$ cat src/rtl/clk_div_ctrl.sv
// Divider-update controller: arbitrates two requesters, waits for the divided clock to be low,
// applies the new divide value with a one-cycle divider reset, settles, then acks.
// Optional WAIT_LOW watchdog is enabled by defining CLK_DIV_CTRL_TIMEOUT_EN.
module clk_div_ctrl #(
    parameter int unsigned SETTLE_CYC = 4,
    parameter logic [3:0]  RESET_DIV  = 4'd2
) (
    input  logic       clk,
    input  logic       rst_n,
    input  logic [1:0] req,
    input  logic [3:0] div0,
    input  logic [3:0] div1,
    input  logic       clk_div_mon,
    output logic [1:0] gnt,
    output logic [1:0] ack,
    output logic [3:0] div_cfg,
    output logic       div_rst,
    output logic       busy,
    output logic       timeout
);

    typedef enum logic [2:0] {
        IDLE     = 3'd0,
        WAIT_LOW = 3'd1,
        APPLY    = 3'd2,
        SETTLE   = 3'd3,
        DONE     = 3'd4
    } state_e;

    localparam logic [3:0] SETTLE_LAST = 4'(SETTLE_CYC - 1);

    state_e     state_q;
    logic       rr_q;
    logic [3:0] val_q;
    logic [3:0] settle_cnt_q;
    logic [1:0] gnt_q;
    logic [1:0] ack_q;
    logic [3:0] div_cfg_q;
    logic       div_rst_q;
    logic       busy_q;

    logic       pick_d;
    logic [3:0] req_val_d;
    logic [3:0] val_d;
    logic [1:0] gnt_d;
    logic       apply_d;

`ifdef CLK_DIV_CTRL_TIMEOUT_EN
    localparam logic [4:0] WAIT_LAST = 5'd31;
    logic [4:0] wait_cnt_q;
    logic       timeout_q;
    logic       wd_expired_d;
    assign timeout = timeout_q;
`else
    assign timeout = 1'b0;
`endif

    // A lone requester wins outright; the round-robin pointer only breaks ties.
    always_comb begin
        pick_d = rr_q;
        if (req == 2'b01) begin
            pick_d = 1'b0;
        end else if (req == 2'b10) begin
            pick_d = 1'b1;
        end
        req_val_d = pick_d ? div1 : div0;
        val_d     = (req_val_d < 4'd2) ? 4'd2 : req_val_d;
        gnt_d     = pick_d ? 2'b10 : 2'b01;
`ifdef CLK_DIV_CTRL_TIMEOUT_EN
        wd_expired_d = clk_div_mon && (wait_cnt_q == WAIT_LAST);
        apply_d      = !clk_div_mon || wd_expired_d;
`else
        apply_d      = !clk_div_mon;
`endif
    end

    always_ff @(posedge clk or negedge rst_n) begin
        if (!rst_n) begin
            state_q      <= IDLE;
            rr_q         <= 1'b0;
            val_q        <= RESET_DIV;
            settle_cnt_q <= '0;
            gnt_q        <= 2'b00;
            ack_q        <= 2'b00;
            div_cfg_q    <= RESET_DIV;
            div_rst_q    <= 1'b0;
            busy_q       <= 1'b0;
`ifdef CLK_DIV_CTRL_TIMEOUT_EN
            wait_cnt_q   <= '0;
            timeout_q    <= 1'b0;
`endif
        end else begin
            ack_q     <= 2'b00;
            div_rst_q <= 1'b0;
            case (state_q)
                IDLE: begin
                    if (req != 2'b00) begin
                        // Pointer moves on every grant, including uncontested ones.
                        rr_q   <= ~rr_q;
                        val_q  <= val_d;
                        gnt_q  <= gnt_d;
                        busy_q <= 1'b1;
`ifdef CLK_DIV_CTRL_TIMEOUT_EN
                        wait_cnt_q <= '0;
                        timeout_q  <= 1'b0;
`endif
                        if (val_d == div_cfg_q) begin
                            state_q <= DONE;
                            ack_q   <= gnt_d;
                        end else begin
                            state_q <= WAIT_LOW;
                        end
                    end
                end
                WAIT_LOW: begin
                    if (apply_d) begin
                        state_q   <= APPLY;
                        div_cfg_q <= val_q;
                        div_rst_q <= 1'b1;
`ifdef CLK_DIV_CTRL_TIMEOUT_EN
                        if (wd_expired_d) begin
                            timeout_q <= 1'b1;
                        end
                    end else begin
                        wait_cnt_q <= wait_cnt_q + 5'd1;
`endif
                    end
                end
                APPLY: begin
                    state_q      <= SETTLE;
                    settle_cnt_q <= SETTLE_LAST;
                end
                SETTLE: begin
                    if (settle_cnt_q == 4'd0) begin
                        state_q <= DONE;
                        ack_q   <= gnt_q;
                    end else begin
                        settle_cnt_q <= settle_cnt_q - 4'd1;
                    end
                end
                DONE: begin
                    state_q <= IDLE;
                    gnt_q   <= 2'b00;
                    busy_q  <= 1'b0;
                end
                default: begin
                    state_q <= IDLE;
                    gnt_q   <= 2'b00;
                    busy_q  <= 1'b0;
                end
            endcase
        end
    end

    assign gnt     = gnt_q;
    assign ack     = ack_q;
    assign div_cfg = div_cfg_q;
    assign div_rst = div_rst_q;
    assign busy    = busy_q;

endmodule

$ cat config.mk
export PLATFORM = asap7
export DESIGN_NAME = clk_div_ctrl
export DESIGN_NICKNAME = d
export VERILOG_FILES = /design/src/rtl/clk_div_ctrl.sv
export SDC_FILE = /design/constraint.sdc
export NUM_CORES = 1
export LEC_CHECK = 0
export BUFFER_PORTS_ARGS = -buffer_cell BUFx2_ASAP7_75t_R
export CORE_UTILIZATION = 49
export CORNER = BC
export DETAILED_ROUTE_END_ITERATION = 12
export GPL_ROUTABILITY_DRIVEN = 1
export HOLD_SLACK_MARGIN = 3.0
export PLACE_DENSITY = 0.72
export SYNTH_ARGS = -nofsm -noshare
export SYNTH_HDL_FRONTEND = slang
export SYNTH_SLANG_ARGS = --single-unit
$ cat constraint.sdc
# times in ps, capacitances in fF
create_clock -name clk -period 280 [get_ports clk]
set_clock_uncertainty 15 [all_clocks]
set_input_delay 42 -clock clk [delete_from_list [all_inputs] [get_ports clk]]
set_output_delay 42 -clock clk [all_outputs]
set_load 3 [all_outputs]
Word level (Yosys, flattened, before mapping) --
Cells that the tools add are included. W data, S select, Z words.
Cells by class: add/sub/neg operators 1, $mul 0, div/mod/pow operators 0, $lt $le $gt $ge 1, equality and inequality tests 10, shifts and indexed selects 0, multiplexer cells 22, bitwise operators 3, reduce and logical (&&, ||, !) cells 10
Operators by type and width (number):
- $mux W3 | 4
- $mux W4 | 3
- $pmux W3 S4 | 1
- $mux W2 | 5
- $ne A2 B2 Y1 const B | 4
- $pmux W2 S2 | 2
- $pmux W4 S2 | 1
- $reduce_and A2 Y1 | 4
- $eq A3 B2 Y1 const B | 2
- $mux W1 | 5
- $eq A4 B4 Y1 | 1
- $logic_not A4 Y1 | 1
- $lt A4 B2 Y1 const B | 1
- $reduce_bool A2 Y1 | 2
- $sub A4 B1 Y4 const B | 1
- $eq A3 B1 Y1 const B | 1
- $logic_not A3 Y1 | 1
- $not A1 Y1 | 3
- $reduce_and A3 Y1 | 1
- $reduce_or A3 Y1 | 1
- $eq A2 B1 Y1 const B | 1
- $eq A2 B2 Y1 const B | 1
- $pmux W1 S2 | 1
Word-level totals: register bits 22, latch bits 0, bits in writable memories 0, ROM bits 0, input port bits 13, output and inout bits 11, word-level logic and storage cells 56, memories kept 0

Depth between registers and ports, before layout --
Gate-level depths: netlist of run 1.
word-level depth 10, gate-level depth with buffers 8, gate-level depth less buffers 6

Least setup slack after synthesis of run 1 --
No wires, ideal clock.
path type register to register, start reg rr_q, end reg state_q[0], setup time 14.7 ps, data arrival time 194.5 ps, required time 250.3 ps, path slack 55.8 ps, cell stages (with the launch flop) 9, path buffers 2, clock period less this slack 224.2 ps, path through DFFASRHQNx1 -> BUFx6f -> OR2x6 -> OA211x2 -> AO21x1 -> BUFx6f -> XNOR2x2 -> OA31x2 -> OA31x2
Between the ends: word-level cells in the longest chain between the ends 9
Ends and longest elaborated chain:
- start, declared | RTL line 33 | logic rr_q;
- start signal, assigned | RTL line 99 | rr_q <= ~rr_q;
- $mux W1 * | RTL line 63 | end else if (req == 2'b10) begin
- $mux W1 * | RTL line 61 | if (req == 2'b01) begin
- $mux W4 * | RTL line 66 | req_val_d = pick_d ? div1 : div0;
- $lt A4 B2 Y1 | RTL line 67 | val_d = (req_val_d < 4'd2) ? 4'd2 : req_val_d;
- $mux W4 * | RTL line 67
- $eq A4 B4 Y1 * | RTL line 107 | if (val_d == div_cfg_q) begin
- $mux W3 * | RTL line 107
- $mux W3 * | RTL line 97 | if (req != 2'b00) begin
- $pmux W3 S4 * | RTL line 95 | case (state_q)
- end signal, assigned | RTL line 108 | state_q <= DONE;
- end signal, assigned | RTL line 111 | state_q <= WAIT_LOW;
- end signal, assigned | RTL line 117 | state_q <= APPLY;
- end, declared | RTL line 32 | state_e state_q;
Every way passes the cells marked *; elsewhere a longest branch is shown, timed or not. The select of a mux whose other input is x is not followed. A chain may end at the register's enable or synchronous reset.

Worst setup path in the final report of run 1 --
Same ends and word-level chain as after synthesis.

==> results of run 1 <==
worst min path at each step:
| stage | from | end | slack [ps] | cells after the start |
|---|---|---|---|---|
| finish | rst_n | settle_cnt_q[3]$_DFFE_PN0P_ | 10 | 2 |
| floorplan | rst_n | div_cfg[1]$_DFFE_PN1P_ | 1 | 0 |
| CTS | rst_n | settle_cnt_q[3]$_DFFE_PN0P_ | 10 | 2 |
| detailed placement | gnt[0]$_DFFE_PN0P_ | gnt[0]$_DFFE_PN0P_ | 24 | 1 |
| global placement | gnt[0]$_DFFE_PN0P_ | gnt[0]$_DFFE_PN0P_ | 23 | 1 |
| global route | rst_n | settle_cnt_q[2]$_DFFE_PN0P_ | 9 | 2 |
cell usage after synthesis (all sizes together), types with 2 or more instances:
master     instances  share of area [%]
OA31               2                2.1
DFFASRHQN         22                 40
AND3               2               0.85
AOI21              2                1.1
OR3                3                1.3
OAI21              7                4.0
OA21              11                5.4
NAND2             10                4.2
NOR3               3                2.3
AO32               4                2.3
OR2                7                3.4
XNOR2              7                5.6
NOR2               3                1.3
AND2               8                3.7
AO21               7                3.0
BUF                6                3.2
OA211              6                3.4
INV               29                7.2
AO31               2                2.3
routing by layer:
layer | track usage (%) | vias to the layer above | wire (um)
M7 | 0 | - | 0
M6 | 0 | 0 | 0
M5 | 1.94 | 0 | 8
M4 | 2.50 | 9 | 32
M3 | 12.2 | 57 | 153
M2 | 14.3 | 727 | 135
M1 | - | 537 | -
power by group:
group,switching [uW],internal [uW],total [uW]
clock network,33.8,14.7,48.5
logic,194,206,400
registers,53.7,180,234
total,281,400,682
worst register-to-register path, delay by kind of cell, from the launching register on:
kind	cells	stage delay [ps]
AOI/OAI and AO/OA	4	100
xor gates and xnor gates	1	29
and+or+nand+nor	1	28
DFF	1	63
cell families (layout without fill, tap and decap cells):
kind of cell	after synthesis	count (layout)	synth area share [%]
compound gates	42	42	24.3
xor+xnor	7	7	5.59
buf+inv	35	55	10.4
flops	22	22	40.5
other cells	2	23	0.424
simple gates	39	39	18.8
layout make-up:
| cell class | instances | share of cell area [%] |
|---|---|---|
| sequential | 22 | 34.6 |
| tie | 23 | 4.17 |
| timing repair buffer | 23 | 6.95 |
| clock buffer | 3 | 0.907 |
| inverter | 29 | 6.17 |
| multi-input combinational | 88 | 41.7 |
| tap | 46 | 5.56 |
sequential cells by signal, summed over array words and instances, names as in the netlist:
name / flops
ack: 2
busy: 1
div_cfg: 4
div_rst: 1
gnt: 2
rr_q: 1
settle_cnt_q: 4
state_q: 3
val_q: 4
repair_timing:
item / CTS / global route
resized for setup: 0 / 0
endpoints found under the setup margin: 0 / 0
endpoints found under the hold margin: 20 / 0
hold buffers: 1 / 0
stage by stage:
stage	area [um^2]	hold slack, ps	cells
floorplan	21.5	1.21	168
CTS	24.1	10.4	234
detailed placement	23.8	24.2	230
finish	24.1	10.1	234
global placement	23.8	23.0	230
global route	24.1	9.15	234
==> flow_results.org, run 1 <==
** Power and ir drop
- IR analysis of the VDD net gives a maximum drop of 0.00802 V.
- The design draws 682 uW.
- Dividing total power by cell area gives a power density of 28300 nW/um^2.
- For this design the static power due to leakage is 0.0119 uW.

** Worst setup path
- Data on the critical path is required at its endpoint by 288 ps.
- Element type at the critical path end :: flip-flop
- The critical path starts at rr_q$_DFFE_PN0P_.
- Length in cells of the worst reg-to-reg path :: 6
- Crit Path Class :: flip-flop to flip-flop
- Traced cell by cell, the critical path runs through OR2x6 > OA211x2 > AO21x1 > XNOR2x2 > OA31x2 > OA31x2.
- The critical path contains buffers and inverters numbering 0 combined.
- The most critical setup path has its endpoint at state_q[0]$_DFFE_PN0P_.
- The worst setup path is launched from a flip-flop.
- Arrival time of the worst setup path :: 255 ps
- Most used cell along the critical path :: OA31x2_ASAP7_75t_R
- Cell with the largest stage delay on the worst path :: DFFASRHQNx1_ASAP7_75t_R
- Delay of the slowest cell on the worst path :: 63 ps
- Path length in cells of the critical path :: 6
- Maximum net fanout on the critical path :: 6
- The worst register-to-register path begins at rr_q$_DFFE_PN0P_.
- Slack of the worst reg-to-reg path :: 33 ps
- Grouping stages by cell kind, the critical path spends the most delay in compound AO/OA/AOI/OAI gates.
- The endpoint identified for the worst register-to-register timing path is state_q[0]$_DFFE_PN0P_.

** GRT
- The number of global-route vias before repair came to 1221.
- Across every metal layer, demand over resource in global routing totals 6.32%.
- Largest net degree at the start of global routing :: 23
- For this run the aggregate overflow at the end of global routing stands at 0.
- The first global-routing pass estimated 559 um of wire.

** Timing
- Worst Max-Slew Pin Slew :: 76.5 ps
- The clock period could shrink to 247 ps.
- The worst path meets setup with 32.8 ps of slack.
- Of the available clock period, the critical path in the final layout requires 88.3%.
- Fmax :: 4050 MHz
- For the final routed database, the setup TNS stands at 0 ps.
- The worst pin sits at a relative slew slack of 76.1%.
- RSZ-0062 raised after global routing :: no
- Setup violations remaining at the end of the flow were counted as 0.
- Final hold violation count :: 0
- Final Max Tran Viols :: 0

** Layout
- The top cell types in the final layout, fill and taps aside, are 27 x INVx1_ASAP7_75t_R, 26 x BUFx2_ASAP7_75t_R, 22 x DFFASRHQNx1_ASAP7_75t_R, 22 x TIEHIx1_ASAP7_75t_R, 11 x OA21x2_ASAP7_75t_R.
- Layout overhead on the synthesized area :: 17.0%
- The number of antenna diodes in the final layout is 0.
- Registers take 8.34 um^2.
- The library cell used most frequently in the layout, excluding fill and tap cells, is INVx1_ASAP7_75t_R.
- The net count of the finished layout is 203.
- Share of post-route cells with drive strength above 1 :: 37.8%
- For this run, the share of the core covered by cells in the final layout is 60.4%.
- The multi-input combinational cells in the finished layout cover a total of 10.0 um^2.
- The layout has 223 filler cells.

** Floorplanning
- After floorplanning, the core was divided into 23 placement rows.
- 24 I/O pins were placed.
- Vertical die dimension :: 8.49 um
- Die boundary width :: 8.49 um
- Die outline area :: 72.0 um^2
- Floorplan core area :: 39.9 um^2
- The initial utilization of the core area, before any placement, comes to 51.7%.

** Logic synthesis
- Synth Flop Type :: DFFASRHQNx1_ASAP7_75t_R
- In this run, distinct cell masters in the synthesized netlist total 32.
- Sequential area share after synthesis :: 40.5%
- Post-Syn Area :: 20.6 um^2
- Synthesis inferred 22 register bits.
- Average footprint of a synthesized cell :: 0.140 um^2
- Async set-or-reset flop fraction in the synthesized netlist :: 100%
- After technology mapping, the gate count stands at 147.
- For this run, the number of Yosys warnings is 1.

** Clock tree
- Count of clock tree sinks :: 22
- Clock transition at the registers of the reported paths :: 26 ps
- Maximum buffer depth of the clock tree :: 2
- Worst-skew pair later-pin latency :: 34 ps
- CTS built an H-tree with a depth of 1.
- Counting the buffers created by CTS gives 3.
- Clock tree from TritonCTS :: done
- CTS Root Buffer Type :: BUFx2_ASAP7_75t_R
- Postcts setup bufs :: 0

** Worst hold path
- The path class of the tightest hold or removal check is primary input to async pin.

** Run
- Max-cap violations in this run came to 0.

** Detailed routing
- DRC Markers :: 0
- The final layout contains routed wiring with a total length of 330 um.
- Vias/cell :: 5.68
- Number of routed nets with antenna violations :: 0
- Average routed wire per standard cell :: 1.41 um
- The first TritonRoute pass finished after 2 iterations.
- In this run, the number of DRC markers left after iteration 0 of detailed routing was 39.
- Number of vias in the routed layout :: 1330

** Place
- Global placer's final weighted congestion :: 0.482
- Setup slack after placement :: 35.7 ps
- Total half-perimeter wirelength after legalization and detailed placement :: 274 um
- Input and output buffers added on the ports amount to 22.

** Status
- The run finished with clean final reports.
Note: power is estimated with default switching activity, not from simulation.
==> run 2, diff against run 1 <==
Settings changed: CTS_BUF_LIST set to BUFx4_ASAP7_75t_R, PLACE_DENSITY 0.72 to 0.73.
==> run 2 against run 1 <==
- setup slack better by 2.3 ps
- combinational power hardly changed
- first-iteration DRC count is 5.1% lower
- count of clock-buffer cells in the layout stayed put
- routed wire length grew 3.0%
- final cell count increased by 0.43%
- design area grew 0.60%
- critical path depth is the same
- via count up 2.3%
- die area is the same
- sequential cell count unchanged
- core utilization increased by 0.37 points
- highest routed layer unchanged
==> flow_results.org, run 2 (synthesis gave the netlist of run 1 again) <==
** Status
- Outcome :: completed

** Timing
- Final hold violation count :: 0 (unchanged)
- The final period demand of the worst path is 245 ps (-2.27 ps).
- The final worst-path cycle share came to 87.5% (-0.81 points).
- Headroom to the max-slew limit :: 76.8% (+0.74 points)
- The worst hold-check slack is 7.31 ps (-2.84 ps).
- Worst Max-Slew Pin Slew :: 74.1 ps (-2.38 ps)
- Setup_tns :: 0 ps (unchanged)
- Total of endpoints with negative setup slack in the final report :: 0 (unchanged)
- Final Max Tran Viols :: 0 (unchanged)
- Setup repair after global routing left no endpoint under its margin.
- The maximum frequency from static timing analysis came to 4080 MHz (+0.93%).

** Power and ir drop
- Sw frac :: 40.8% (-0.44 points)
- The net load switching power came to 285 uW (+1.3%).
- The maximum VDD drop was 0.00685 V (-15%).
- The internal portion of total power was 413 uW (+3.2%).
- Combinational power share :: 57.3% (-1.3 points)
- Sequential fraction of design power :: 33.5% (-0.8 points)
- Cell leakage power :: 0.0121 uW (+1.1%)
- Clock share of power :: 9.2% (+2.1 points)
- The power per cell area is 28800 nW/um^2 (+1.8%).

** GRT
- Largest net degree at the start of global routing :: 23 (unchanged)
- The number of global-route vias before repair came to 1298 (+6.3%).
- Most congested layer reported by global routing :: M2
- M4 Use GR :: 2.68% (+0.18 points)
- Tot GR Track Use :: 6.45% (+0.14 points)
- The sum of overflow across all layers after global routing is 0 (unchanged).
- Global-route wire length before repair :: 588 um (+5.2%)
- M2 routing resource usage after global routing :: 14.4% (+0.12 points)
- M3 layer usage reported by global route :: 12.8% (+0.60 points)

** Layout
- Diodes inserted :: 0 (unchanged)
- Highest-count cells in the layout ignoring fill and taps :: 27 x INVx1_ASAP7_75t_R, 23 x BUFx2_ASAP7_75t_R, 22 x DFFASRHQNx1_ASAP7_75t_R, 22 x TIEHIx1_ASAP7_75t_R, 11 x OA21x2_ASAP7_75t_R
- Most common library cell in the layout ignoring fill and taps :: INVx1_ASAP7_75t_R
- The number of nets at the end of the flow was 203 (unchanged).
- Layout overhead on the synthesized area :: 17.7%
- The area of all placed cells without fillers is 24.3 um^2 (+0.60%).
- The layout cell share with drive strength beyond 1 is 38.1% (+0.33 points).
- The number of fill cells is 240 (+7.6%).

** Clock tree
- Count of H-tree levels built during CTS :: 1 (unchanged)
- Worst-skew pair later-pin latency :: 40 ps (+5 ps)
- TritonCTS built the clock tree.
- The maximum buffer depth of the clock tree is 2 (unchanged).
- The tree is rooted in a BUFx4_ASAP7_75t_R.
- The clock-pin slew reported for the worst setup and hold paths after clock tree synthesis came to 18 ps (-8 ps).
- CTS Buf Count :: 3 (unchanged)
- The number of post-CTS setup repair buffers came to 0 (unchanged).
- The sink count of the clock tree was 22 (unchanged).

** Worst setup path
- The number of buffers and inverters on the critical path was 0 (unchanged).
- Most used cell along the critical path :: OA31x2_ASAP7_75t_R
- The maximum fanout along the worst path is 6 (unchanged).
- Crit Path Class :: flip-flop to flip-flop
- The critical path data arrival time is 257 ps (+2 ps).
- Crit start category :: flip-flop
- Delay of the slowest cell on the worst path :: 61 ps (-2 ps)
- The worst endpoint required time came to 292 ps (+4 ps).
- Cell with the largest stage delay on the worst path :: DFFASRHQNx1_ASAP7_75t_R
- The critical path goes through OR2x6 > OA211x2 > AO21x1 > XNOR2x2 > OA31x2 > OA31x2.
- STA classifies the critical path endpoint as a flip-flop.
- Worst path top cell family by delay :: compound AO/OA/AOI/OAI gates

** Worst hold path
- The path class of the tightest hold or removal check is primary input to async pin.

** Detailed routing
- Vias/cell :: 5.79 (+1.9%)
- The detail-routed net length per standard cell came to 1.45 um (+2.6%).
- Number of DRC violations after detailed-routing iteration 0 :: 37 (-5.1%)
- The total iterations of the first detailed-routing run is 4 (+2).
- DRC Markers :: 0 (unchanged)
- Detailed Route WL :: 340 um (+3.0%)
- Number of vias in the routed layout :: 1361 (+2.3%)
- Number of routed nets with antenna violations :: 0 (unchanged)

** Floorplanning
- The starting utilization of the core area came to 51.7% (unchanged).
- The I/O pin count was 24 (unchanged).
- The standard cell core area was 39.9 um^2 (unchanged).
- The number of cell rows came to 23 (unchanged).
- Vertical die dimension :: 8.49 um (unchanged)
- The area of the die is 72.0 um^2 (unchanged).
- The x dimension of the die was 8.49 um (unchanged).

** Place
- The area after detailed placement was 23.8 um^2 (unchanged).
- Total half-perimeter wirelength after legalization and detailed placement :: 279 um (+1.9%)
- The final weighted congestion in routability-driven placement is 0.502 (+4.2%).
- Number of buffers inserted by port buffering :: 22 (unchanged)

** Run
- The max capacitance violation total was 0 (unchanged).
==> run 2: what timing repair did <==
item	4_1_cts	5_1_grt
endpoints found under the setup margin	0	0
hold endpoints to repair	20	0
hold buffers	1	0
resized for setup	0	0
==> run 2: area by class of cell <==
| cell class | instances | area (um^2) | share of cell area [%] |
|---|---|---|---|
| clock inverters | 1 | 0.0583 | 0.240 |
| clock buffers | 3 | 0.306 | 1.26 |
| multi-input cells | 88 | 10.0 | 41.4 |
| well taps | 46 | 1.34 | 5.53 |
| repair buffers | 23 | 1.68 | 6.91 |
| flip-flops and latches | 22 | 8.34 | 34.4 |
| inverters | 29 | 1.49 | 6.13 |
| tie cells | 23 | 1.01 | 4.15 |
==> run 2: metrics by stage <==
step | setup slack [ps] | total power (uW) | cells | utilization [%]
floorplan | 55.8 | 592 | 168 | -
global placement | 39.0 | 632 | 230 | 59.7
detailed placement | 36.8 | 638 | 230 | 59.7
CTS | 35.4 | 700 | 235 | 60.8
global route | 31.2 | 724 | 235 | 60.8
finish | 35.1 | 698 | 235 | 60.8
==> run 2: power groups by stage <==
stage,Clock (uW),Sequential (uW),Combinational (uW)
after CTS,64.8,234,401
after global placement,0,236,396
final,64.2,234,400
after detailed placement,0,237,400
after global routing,67.1,238,419
after floorplan,0,218,374
==> run 2: final timing paths <==
path / start / endpoint / slack, ps / cells after the start
max in group asynchronous: rst_n / val_q[1]$_DFFE_PN1P_ / 206 / 2
min in group clk: clk_div_mon / state_q[1]$_DFFE_PN0P_ / 8 / 3
setup / recovery: rr_q$_DFFE_PN0P_ / state_q[0]$_DFFE_PN0P_ / 35 / 6
hold / removal: rst_n / settle_cnt_q[3]$_DFFE_PN0P_ / 7 / 2
setup reg to reg: rr_q$_DFFE_PN0P_ / state_q[0]$_DFFE_PN0P_ / 35 / 6
hold reg to reg: busy$_DFFE_PN0P_ / busy$_DFFE_PN0P_ / 23 / 1
==> run 2: worst register-to-register path, stage delays in order, from the launching register on <==
cell and delay, ps:
DFFASRHQNx1_ASAP7_75t_R 61, OR2x6_ASAP7_75t_R 27, OA211x2_ASAP7_75t_R 26, AO21x1_ASAP7_75t_R 34, XNOR2x2_ASAP7_75t_R 29, OA31x2_ASAP7_75t_R 20, OA31x2_ASAP7_75t_R 21
==> run 2: routing by layer <==
layer / up-vias / routed length, um
M3: 53 / 162
M2: 761 / 139
M4: 10 / 29
M5: 0 / 9
M6: 0 / 0
M7: - / 0
M1: 537 / -
